<file path="config.mk">
export PLATFORM = ihp-sg13g2
export DESIGN_NAME = subcounter
export DESIGN_NICKNAME = d
export VERILOG_FILES = /design/src/rtl/subcounter.sv
export SDC_FILE = /design/constraint.sdc
export NUM_CORES = 1
export LEC_CHECK = 0
export ABC_AREA = 1
export ABC_CLOCK_PERIOD_IN_PS = 1800
export BUFFER_PORTS_ARGS = -buffer_cell sg13g2_buf_4
export CAP_MARGIN = 20
export CORE_AREA = 20 20 83 86
export CTS_CLUSTER_DIAMETER = 150
export CTS_CLUSTER_SIZE = 5
export DETAILED_ROUTE_END_ITERATION = 7
export DIE_AREA = 0 0 103 106
export PLACE_DENSITY_LB_ADDON = 0.2
export SLEW_MARGIN = 40
export SYNTH_ARGS = -nofsm -noshare
export SYNTH_HDL_FRONTEND = slang
export SYNTH_SLANG_ARGS = --single-unit
</file>
<file path="constraint.sdc">
create_clock -name clk -period 1.8 [get_ports clk]
set_input_delay 0.36 -clock clk [delete_from_list [all_inputs] [get_ports clk]]
set_output_delay 0.36 -clock clk [all_outputs]
set_load 0.02 [all_outputs]
</file>
<file path="src/rtl/subcounter.sv">
// Presettable synchronous down counter with cascade borrow, registered terminal-count pulse
// and optional auto-reload from D on underflow (divide-by-(D+1)).
module subcounter #(
  parameter int unsigned WIDTH = 4,
  parameter bit          BCD   = 1'b0
) (
  input  logic             clk,
  input  logic             clr,
  input  logic             ld,
  input  logic             p,
  input  logic             t,
  input  logic             ar,
  input  logic [WIDTH-1:0] D,
  output logic [WIDTH-1:0] Q,
  output logic             bo,
  output logic             tc
);

  // Value taken after underflow when not auto-reloading.
  localparam logic [WIDTH-1:0] MaxVal = BCD ? WIDTH'(9) : {WIDTH{1'b1}};

  logic [WIDTH-1:0] cnt_q, cnt_d;
  logic             tc_q, tc_d;
  logic             is_zero;

  assign is_zero = (cnt_q == '0);

  always_comb begin
    cnt_d = cnt_q;
    tc_d  = 1'b0;
    if (!ld) begin
      cnt_d = D;
    end else if (p && t) begin
      if (!is_zero) begin
        // Out-of-range BCD values simply decrement toward 9.
        cnt_d = cnt_q - 1'b1;
      end else begin
        cnt_d = ar ? D : MaxVal;
        tc_d  = 1'b1;
      end
    end
  end

  always_ff @(posedge clk or negedge clr) begin
    if (!clr) begin
      cnt_q <= '0;
      tc_q  <= 1'b0;
    end else begin
      cnt_q <= cnt_d;
      tc_q  <= tc_d;
    end
  end

  assign Q  = cnt_q;
  assign tc = tc_q;
  // Lookahead for the next stage: must not wait for a register.
  assign bo = t & is_zero;

endmodule

</file>
==> results.txt, run 1 <==
The flow ran to the end, and the final reports show no timing, DRC or antenna violations. In the routed design, unresolved DRC markers number 0. The final instance count without filler cells came out at 65. The initial antenna violation count is 0.

The fraction of the cycle the final worst path needs is 62.56%. The total global routing overflow is 0. By startpoint and endpoint, the worst setup path is classified as flop to primary output.

The buffer count from post-CTS setup fixing came out at 0. Entering global routing, the biggest net connects 8 pins. The die span in y is 106 um. The worst setup path is captured at a primary output. The max-fanout violation count is 0.

For this run, the leading register cell type out of synthesis is sg13g2_dfrbpq_1. After clock tree synthesis, the clock-pin slew on the worst setup and hold paths is 0.04 ns. Sorting the synthesized cells by how often they occur yields sg13g2_nand2_1, sg13g2_dfrbpq_1, sg13g2_nand3_1.

The switching power total came out at 0.07095 mW. The area of the core came out at 3774 sq um. The starting density of the core is 15.53%. The beginning of the critical path is Q[0]. The critical register-to-register path startpoint is Q[0].

The worst hold path depth is 2. The detailed placement HPWL is 1128 um. The final number of setup-violating endpoints came out at 0. The count of boundary I/O pins came out at 16.

Following the worst setup path forward leads to its endpoint at bo. The clock latency at the later pin of the worst-skew pair came out at 0.14 ns. The clock arrives with 0.001020 ns of skew.

The floorplan die area came out at 10,920 sq um. At the worst endpoint, the required time is 1.44 ns. The Metal2 track utilization from global routing is 5.609%. In this run the number of H-tree levels came out at 1. For the worst setup path, the data arrival time is 0.77 ns. The starting DRC count in detailed routing is 16. The floorplan step set the die width to 103 um. The part of the Yosys area used for sequential elements is 41.80%. The peak supply drop came out at 0.4382 mV. The Metal4 usage came out at 0%. The worst min-delay path category is flop to flop. The top cell type's share of synthesized area came out at 41.80%.

In this run the worst path has a maximum fanout of 6. The number of maximum-capacitance violations is 0. In the post-synthesis netlist, the cell with the most instances is sg13g2_nand2_1.

The length in cells of the worst reg-to-reg path is 6. The accumulated negative setup slack came out at 0 ns. The number of buffers added on ports came out at 15.

The power consumption came out at 0.3043 mW. The library cell used as clock root buffer is sg13g2_buf_2. The mean instance size in the synthesized netlist came out at 12.74 sq um. The first-pass iteration count of the detailed router came out at 2.

Routability-driven placement finished with a final weighted congestion of 0.4774. For the pin with the worst max-slew slack, the measured transition is 0.1284 ns. The count of hold-fix buffers inserted at cts came out at 0. The final cell area excluding filler cells came out at 836.4 sq um.

The post-cts sizing count came out at 0. The areal power density over the cells is 363.8 nW/um^2. The final route contains 303 vias. The Metal3 track demand over resource in global routing came out at 2.502%.

The longest clock path from root to sink contains 2 buffers. The count of placed standard cells including taps is 61. The placed cell area is 803.8 sq um. Wires add up to 1262 um. After synthesis the cells add up to 586.1 sq um. Headroom to the max-slew limit came out at 94.88%. By area the synthesized netlist is led by sg13g2_dfrbpq_1, sg13g2_nand2_1, sg13g2_nand3_1.

The max-slew violation count is 0. The via-per-instance ratio came out at 4.662. The reg-to-reg critical path endpoint is Q[0]. Setup repair after global routing left no endpoint under its margin.

The number of tap cells inserted is 0. The number of nets with antenna violations after detailed routing came out at 0. The relative contribution of the clock network to total power is 20.1%. The via count of the first global-routing pass came to 343. The global-route total usage across every layer is 1.907%. The worst setup slack for register-to-register paths came out at 1.10 ns. Counting flops and latches in the post-synthesis netlist gives 5. Counting every net in the synthesized netlist gives 56.

The routed wire length per instance is 19.42 um. The switching share of power came out at 23.32%. The net count of the finished layout is 76. The netlist uses 13 different library cells. Row generation in the floorplan step produced 16 rows. The total leakage power is 184.5 nW.

The number of warnings reported in the yosys synthesis log came out at 1. The global routing stage identified its most utilized layer as Metal2. The critical path startpoint category is a flop.

The number of diodes came out at 0. The wire length of the first global-routing pass came out at 2167 um. TritonCTS built the clock tree.

The number of clock buffers inserted by TritonCTS is 3. The design internal power came out at 0.2332 mW. The routed design could run at a clock period as short as 1.126 ns. The highest attainable clock frequency came out at 888.1 MHz.

The clock net sink count came out at 5. The share of final-layout standard cells stronger than drive strength 1 came out at 44.62%. The final hold violation count is 0. The sequential group share of total power came out at 57.5%. The share of total power in combinational logic is 22.4%. The post-synthesis cell count is 46.

The synthesis-to-layout area growth is 42.72%. sg13g2_dfrbpq_1 takes more of the synthesized area than any other cell.
==> how the worst min path moves through the flow <==
| stage | from | to |
|---|---|---|
| final | Q[3] | Q[3] |
| after global routing | Q[3] | Q[3] |
| after CTS | Q[3] | Q[3] |
| after detailed placement | Q[3] | Q[3] |
| after global placement | Q[3] | Q[3] |
| after floorplan | Q[3] | Q[3] |
==> power groups by stage <==
stage,logic (mW),clock network [mW],registers [mW]
after global placement,0.0708,0,0.177
after CTS,0.0698,0.0622,0.175
after detailed placement,0.0696,0,0.177
after global routing,0.0771,0.0713,0.177
final,0.0681,0.0611,0.175
after floorplan,0.0268,0,0.182
==> worst max-delay path, stage by stage (launching register included) <==
cell and delay (ns):
sg13g2_dfrbpq_1 0.23, sg13g2_nor3_2 0.14, sg13g2_nand2_2 0.08, sg13g2_nor2b_1 0.07, sg13g2_buf_4 0.11
==> sequential cells by signal, summed over array words and instances, names as in the netlist <==
signal,count
Q,4
tc,1
==> per-stage QoR <==
stage | utilization, % | setup WS, ns | hold WS (ns)
2_1_floorplan | - | 0.8304 | 0.3422
3_3_place_gp | 21.30 | 0.7997 | 0.3069
3_5_place_dp | 21.30 | 0.8012 | 0.3027
4_1_cts | 22.16 | 0.6625 | 0.3142
5_1_grt | 22.16 | 0.5786 | 0.3594
6_report | 22.16 | 0.6739 | 0.3134
==> logic make-up after synthesis <==
| family | Yosys count | synth area share, % |
|---|---|---|
| simple gates | 30 | 44.89 |
| buf+inv | 8 | 8.669 |
| flops | 5 | 41.80 |
| compound gates | 3 | 4.644 |
==> per-layer routing <==
layer	vias to the layer above	wire, um
Metal5	-	0
Metal4	0	0
Metal1	183	-
Metal2	120	754
Metal3	0	508
==> area by class of cell <==
| type | instances | area [sq um] |
|---|---|---|
| inverter | 8 | 50.80 |
| timing repair buffer | 15 | 217.7 |
| sequential | 5 | 244.9 |
| clock buffer | 3 | 27.22 |
| multi-input combinational | 33 | 290.3 |
| fill | 287 | 2938 |
| clock inverter | 1 | 5.443 |
==> layout by cell type, fill, tap and decap left out, drive strengths merged <==
| cell type | count |
|---|---|
| nor2 | 2 |
| buf | 18 |
| nor3 | 2 |
| nand3 | 5 |
| nor2b | 1 |
| nand2b | 1 |
| inv | 9 |
| dfrbpq | 5 |
| o21ai | 2 |
| a21oi | 1 |
| nand2 | 19 |
Note: power is estimated with default switching activity, not from simulation.
==> run 2, diff against run 1 <==
ABC_CLOCK_PERIOD_IN_PS = 950   (was 1800)
clock period = 0.95 ns   (was 1.8 ns; I/O delays follow)
==> run 2 against run 1 <==
Cell area increased by 8.5%. Combinational power increased by 120%. Clock power increased by 91%. Power increased by 97%. Sequential share of layout area decreased by 1.7 points. Worst setup slack got worse by 0.65 ns. Sequential cell count unchanged. Core utilization increased by 1.9 points. Register-to-register slack got worse by 1.1 ns. Via count increased by 20%. Die area unchanged. Wire length increased by 21%. Critical path type unchanged. Largest power group unchanged.
==> results.txt, run 2 (synthesis gave the netlist of run 1 again) <==
The max-slew violation count was 0 (unchanged). The slew at the pin closest to its max-slew limit came out at 0.1174 ns (was 0.1284 ns). The tightest slew margin relative to the limit is 95.32% (was 94.88%). The count of hold-fix buffers inserted at cts is 0 (unchanged). The library cell used as clock root buffer is sg13g2_buf_2 (unchanged). The number of nets with antenna violations after detailed routing came out at 0 (unchanged). The via count of the first global-routing pass is 368 (was 343). The largest net degree at the start of global routing is 8 (unchanged). The share of final-layout standard cells stronger than drive strength 1 came out at 43.24% (was 44.62%).

The number of tap cells inserted came out at 0 (unchanged). The starting DRC count in detailed routing came out at 42 (was 16). The detailed-route wire length came out at 1524 um (was 1262 um). The deepest level of the CTS H-tree came out at 1 (unchanged). The total number of placement rows came to 16 (unchanged). The biggest fanout along the worst timing path is 4 (was 6). The CTS tree is done (unchanged). The number of buffers added on ports is 15 (unchanged). The number of clock buffers inserted by TritonCTS came to 3 (unchanged). The clock net sink count is 5 (unchanged). The count of boundary I/O pins is 16 (unchanged). The final number of setup-violating endpoints was 0 (unchanged). The die span in y came to 106 um (unchanged). The critical register-to-register path startpoint is Q[0] (unchanged). The final hold violation count came to 0 (unchanged). The setup clock skew after layout came out at 0.003312 ns (was 0.001020 ns).

RSZ-0062 raised after global routing: yes (was no). The accumulated negative setup slack came out at 0 ns (unchanged). Critical path, cell by cell: nor3_2 -> nand2_2 -> nor2b_1 -> buf_4 (unchanged). The via-per-instance ratio came to 4.905 (was 4.662).

The delay of the slowest critical-path stage came out at 0.20 ns (was 0.23 ns). The via count came to 363 (was 303). The area of the core came to 3774 sq um (unchanged). The dominant delay contributor by cell family on the critical path is simple AND/OR/NAND/NOR gates (unchanged).

The setup slack of the critical path after layout came to 0.02616 ns (was 0.6739 ns). The starting density of the core is 15.53% (unchanged). The critical path's slowest cell is sg13g2_dfrbpq_2 (was sg13g2_dfrbpq_1). The areal power density over the cells was 662.2 nW/um^2 (was 363.8 nW/um^2).

The clock transition at the registers of the reported paths came out at 0.04 ns (about the same). The number of maximum-capacitance violations is 0 (unchanged). The total global routing overflow came out at 0 (unchanged). The number of flip-flops in the largest register came to 4 (unchanged).

The endpoint kind of the worst setup timing path is a primary output (unchanged). For this run, the top clock speed supported by timing is 1082 MHz. The worst setup slack before clock tree synthesis is 0.1609 ns (was 0.8012 ns). The floorplan die area came out at 10,920 sq um (unchanged). The wire length of the first global-routing pass came out at 2203 um (was 2167 um). Status: finished clean (unchanged). The critical path startpoint category is a flop (unchanged). The launch point of the worst hold path is p (was Q[3]). The total leakage power is 180.9 nW (was 184.5 nW). The beginning of the critical path is Q[0] (unchanged). Commonest non-fill, non-tap cells in the layout: sg13g2_nand2_1, sg13g2_buf_4, sg13g2_buf_1, sg13g2_inv_1, sg13g2_nand3_1 (was sg13g2_nand2_1, sg13g2_buf_4, sg13g2_dfrbpq_1, sg13g2_inv_1, sg13g2_nand3_1). The buffering stage count on the worst path with inverters included was 1 (unchanged).

The max-fanout violation count is 0 (unchanged). The worst min-delay path category is input port to flop (was flop to flop). The required time reported for the critical path endpoint came out at 0.76 ns (was 1.44 ns). Subtracting the final worst setup slack from the clock period gives 0.9238 ns.

The number of nets at the end of the flow was 85 (was 76). The synthesis-to-layout area growth came out at 54.80% (was 42.72%). The count of fill cells added during filler insertion is 283 (was 287). The worst path arrival time was 0.73 ns (was 0.77 ns). The global-route total usage across every layer is 1.955% (was 1.907%). The kind of critical path is flop to primary output (unchanged). The number of diodes was 0 (unchanged). The fraction of the cycle the final worst path needs came out at 97.25%. The clock latency at the later pin of the worst-skew pair came out at 0.14 ns (about the same). The detailed placement HPWL was 1192 um (was 1128 um). The worst-case clock buffer depth came out at 2 (unchanged).

The first-pass iteration count of the detailed router was 4 (was 2). The initial antenna violation count is 0 (unchanged). The peak supply drop came to 3.460 mV (was 0.4382 mV).

The routability congestion estimate is 0.4760 (was 0.4774). The final routed DRC violation total is 0 (unchanged). The die outline width came out at 103 um (unchanged). The routed wire length per instance is 20.59 um (was 19.42 um).
-- run 2: cell count changes in the layout (fill, tap and decap cells not counted) --
cell | before | now
sg13g2_dfrbpq_1 | 5 | 2
sg13g2_buf_1 | 0 | 9
sg13g2_dfrbpq_2 | 0 | 3
-- run 2: worst register-to-register path: cells and delay by family, from the launching register on --
family | cells | stage delay [ns]
and+or+nand+nor | 3 | 0.31
DFF | 1 | 0.20
buffers and inverters | 4 | 0.27
-- run 2: path summary, 6_finish.rpt --
check / endpoint / slack (ns) / cells past startpoint
worst max-delay path: bo / 0.03 / 4
worst min-delay path: tc / 0.24 / 3
worst max register to register: tc / 0.04 / 7
worst min register to register: Q[3] / 0.32 / 2
max in group asynchronous: tc / 0.68 / 1
min in group asynchronous: Q[2] / 0.25 / 1
-- run 2: per-layer routing --
metal   GRT usage (%)  wire [um]
Metal5              0          0
Metal2          4.828        814
Metal3          3.226        625
Metal4              0         84
-- run 2: where the power goes --
part	switching, mW	internal [mW]
Combinational	0.0750	0.0759
Sequential	0.0172	0.316
Clock	0.0517	0.0650
-- run 2: repair_timing --
| item | CTS | global route |
|---|---|---|
| endpoints found under the setup margin | 1 | 1 |
| pin swaps | 1 | 2 |
| setup buffers | 1 | 7 |
| gates resized for setup | 1 | 2 |
-- run 2: final cells by class --
class / instances / area, sq um / share of cell area [%]
Clock buffer: 3 / 27.22 / 3.000
Timing Repair Buffer: 24 / 283.0 / 31.20
Clock inverter: 1 / 5.443 / 0.6000
Multi-Input combinational cell: 33 / 290.3 / 32.00
Inverter: 8 / 50.80 / 5.600
Sequential cell: 5 / 250.4 / 27.60
-- run 2: metrics by stage --
step | cell area (sq um) | total power, mW | hold WS, ns | utilization (%) | cells
floorplan | 586.1 | 0.3954 | 0.2820 | - | 46
global placement | 811.0 | 0.4713 | 0.3047 | 21.49 | 62
detailed placement | 811.0 | 0.4698 | 0.3128 | 21.49 | 62
CTS | 852.8 | 0.5933 | 0.2286 | 22.60 | 67
global route | 907.2 | 0.6357 | 0.2326 | 24.04 | 74
finish | 907.2 | 0.6007 | 0.2377 | 24.04 | 74
==> run 3, diff against run 2 <==
CELL_PAD_IN_SITES_DETAIL_PLACEMENT = 0   (was unset)
CELL_PAD_IN_SITES_GLOBAL_PLACEMENT = 1   (was unset)
==> run 3 against run 2 <==
Core utilization shrank 0.48 points. Sequential cell count is the same. Clock-buffer cell count is the same. Combinational power is essentially flat. Worst setup slack lost 0.0020 ns. Largest power group unchanged. Cell area shrank 2.0%. Clock power grew 9%.
==> results.txt, run 3 (synthesis gave the netlist of run 1 again) <==
The power consumption came out at 0.6066 mW (was 0.6007 mW). The highest attainable clock frequency is 1080 MHz (was 1082 MHz). The library cell used as clock root buffer is sg13g2_buf_2 (unchanged). The total number of placement rows was 16 (unchanged).

The final critical delay including setup and external delays is 0.9259 ns (was 0.9238 ns). The Metal3 track demand over resource in global routing came to 3.851% (was 3.226%). The routed wire length per instance came to 21.36 um (was 20.59 um). The clock latency at the later pin of the worst-skew pair was 0.15 ns (was 0.14 ns). The peak supply drop is 3.046 mV (was 3.460 mV). The worst path arrival time came out at 0.74 ns (was 0.73 ns). The detailed-route wire length was 1538 um (was 1524 um). The largest net degree at the start of global routing came out at 8 (unchanged).

The via-per-instance ratio is 4.792 (was 4.905). The Metal4 usage is 0% (unchanged). The number of maximum-capacitance violations is 0 (unchanged).

The areal power density over the cells came out at 682.3 nW/um^2 (was 662.2 nW/um^2). The number of tap cells inserted is 0 (unchanged). The slew at the pin closest to its max-slew limit is 0.1073 ns (was 0.1174 ns).

The area of the core was 3774 sq um (unchanged). The final hold violation count is 0 (unchanged). The total global routing overflow was 0 (unchanged).

The max-fanout violation count was 0 (unchanged). The number of nets at the end of the flow came out at 83 (was 85). The synthesis-to-layout area growth came out at 51.70% (was 54.80%).

The via count came out at 345 (was 363). The die outline width came to 103 um (unchanged). The clock net sink count was 5 (unchanged). The clock transition at the registers of the reported paths was 0.04 ns (about the same). The max-slew violation count came to 0 (unchanged). The detailed placement HPWL is 1252 um (was 1192 um).

The peak-usage layer in the global routing report is Metal2 (unchanged). The worst min-delay path category is input port to flop (unchanged). The final routed DRC violation total came out at 0 (unchanged). The total leakage power came out at 182.6 nW (was 180.9 nW).

The final cell area excluding filler cells came out at 889.1 sq um (was 907.2 sq um). The wire length of the first global-routing pass came out at 2498 um (was 2203 um). The via count of the first global-routing pass was 367 (was 368). The placed cell area is 818.3 sq um (was 811.0 sq um). The worst-case clock buffer depth is 2 (unchanged). The final number of setup-violating endpoints is 0 (unchanged). The routability congestion estimate came to 0.4978 (was 0.4760). The share of final-layout standard cells stronger than drive strength 1 is 41.67% (was 43.24%). The floorplan die area is 10,920 sq um (unchanged). The kind of critical path is flop to primary output (unchanged). The count of hold-fix buffers inserted at cts is 0 (unchanged).

The number of diodes came out at 0 (unchanged). The number of flip-flops in the largest register is 4 (unchanged). The CTS tree is done (unchanged).

The starting density of the core was 15.53% (unchanged). The count of fill cells added during filler insertion was 286 (was 283). The critical path startpoint category is a flop (unchanged).

The setup clock skew after layout came out at 0.0003288 ns (was 0.003312 ns). The number of clock buffers inserted by TritonCTS is 3 (unchanged). The deepest level of the CTS H-tree is 1 (unchanged).

The starting DRC count in detailed routing is 9 (was 42). The number of buffers added on ports is 15 (unchanged). The tightest slew margin relative to the limit came out at 95.72% (was 95.32%).

The fraction of the cycle the final worst path needs was 97.46% (was 97.25%). The global-route total usage across every layer came out at 2.235% (was 1.955%). The first-pass iteration count of the detailed router is 2 (was 4). The final instance count without filler cells is 72 (was 74). The biggest fanout along the worst timing path came to 3 (was 4). RSZ-0062 raised after global routing: yes (unchanged). The endpoint kind of the worst setup timing path was a primary output (unchanged). Status: finished clean (unchanged). The count of boundary I/O pins came out at 16 (unchanged). The die span in y was 106 um (unchanged).

Commonest non-fill, non-tap cells in the layout: sg13g2_nand2_1, sg13g2_buf_4, sg13g2_buf_1, sg13g2_inv_1, sg13g2_nand3_1 (unchanged). The number of nets with antenna violations after detailed routing was 0 (unchanged). The initial antenna violation count came out at 0 (unchanged).

The Metal2 track utilization from global routing came to 5.287% (was 4.828%). The required time reported for the critical path endpoint came out at 0.76 ns (about the same). The count of placed standard cells including taps came out at 63 (was 62).
run 3: cell count changes in the layout (fill, tap and decap cells not counted):
| cell | change |
|---|---|
| sg13g2_dfrbpq_2 | -2 |
| sg13g2_dfrbpq_1 | +2 |
| sg13g2_buf_1 | -2 |
run 3: path summary, 6_finish.rpt:
kind	from	endpoint	slack, ns	cells after the start
max	Q[0]	bo	0.02	4
min	p	tc	0.22	3
max reg2reg	Q[1]	Q[1]	0.17	7
min reg2reg	Q[3]	Q[3]	0.32	2
max in group asynchronous	clr	Q[3]	0.69	1
min in group asynchronous	clr	Q[1]	0.24	1
run 3: routing by layer:
| metal | vias to the layer above | routed length [um] | part of all wire (%) |
|---|---|---|---|
| Metal1 | 197 | - | - |
| Metal2 | 148 | 798 | 52 |
| Metal3 | 0 | 739 | 48 |
| Metal4 | 0 | 0 | 0 |
| Metal5 | - | 0 | 0 |
run 3: stage by stage:
step / utilization (%) / setup slack, ns / setup TNS, ns / hold WS (ns)
final: 23.56 / 0.02414 / 0 / 0.2177
after global routing: 23.56 / -0.03064 / -0.03064 / 0.2320
after CTS: 22.55 / 0.001277 / 0 / 0.2206
after detailed placement: 21.68 / 0.1694 / 0 / 0.3099
after global placement: 21.68 / 0.1729 / 0 / 0.3095
after floorplan: - / 0.1504 / 0 / 0.2820
run 3: power by group:
group / internal, mW / switching [mW] / total (mW)
registers: 0.312 / 0.0142 / 0.326
clock network: 0.0653 / 0.0624 / 0.128
logic: 0.0751 / 0.0773 / 0.152
total: 0.452 / 0.154 / 0.607
run 3: worst max-delay path, cell delays in order, from the launching register on:
cell and delay (ns):
sg13g2_dfrbpq_1 0.20, sg13g2_nor3_2 0.12, sg13g2_nand2_2 0.08, sg13g2_nor2b_1 0.07
sg13g2_buf_4 0.11
run 3: repair_timing:
item | in CTS | in global routing
gates cloned | 0 | 0
resized for setup | 0 | 1
pin swaps | 1 | 2
setup buffers | 0 | 5
setup endpoints to repair | 1 | 1
run 3: final cells by class:
class                      instances  area (sq um)  share of cell area, %
clock inverter                     1         5.443                 0.6122
inverter                           8         50.80                  5.714
clock buffer                       3         27.22                  3.061
sequential                         5         246.8                  27.76
timing repair buffer              22         268.5                  30.20
multi-input combinational         33         290.3                  32.65
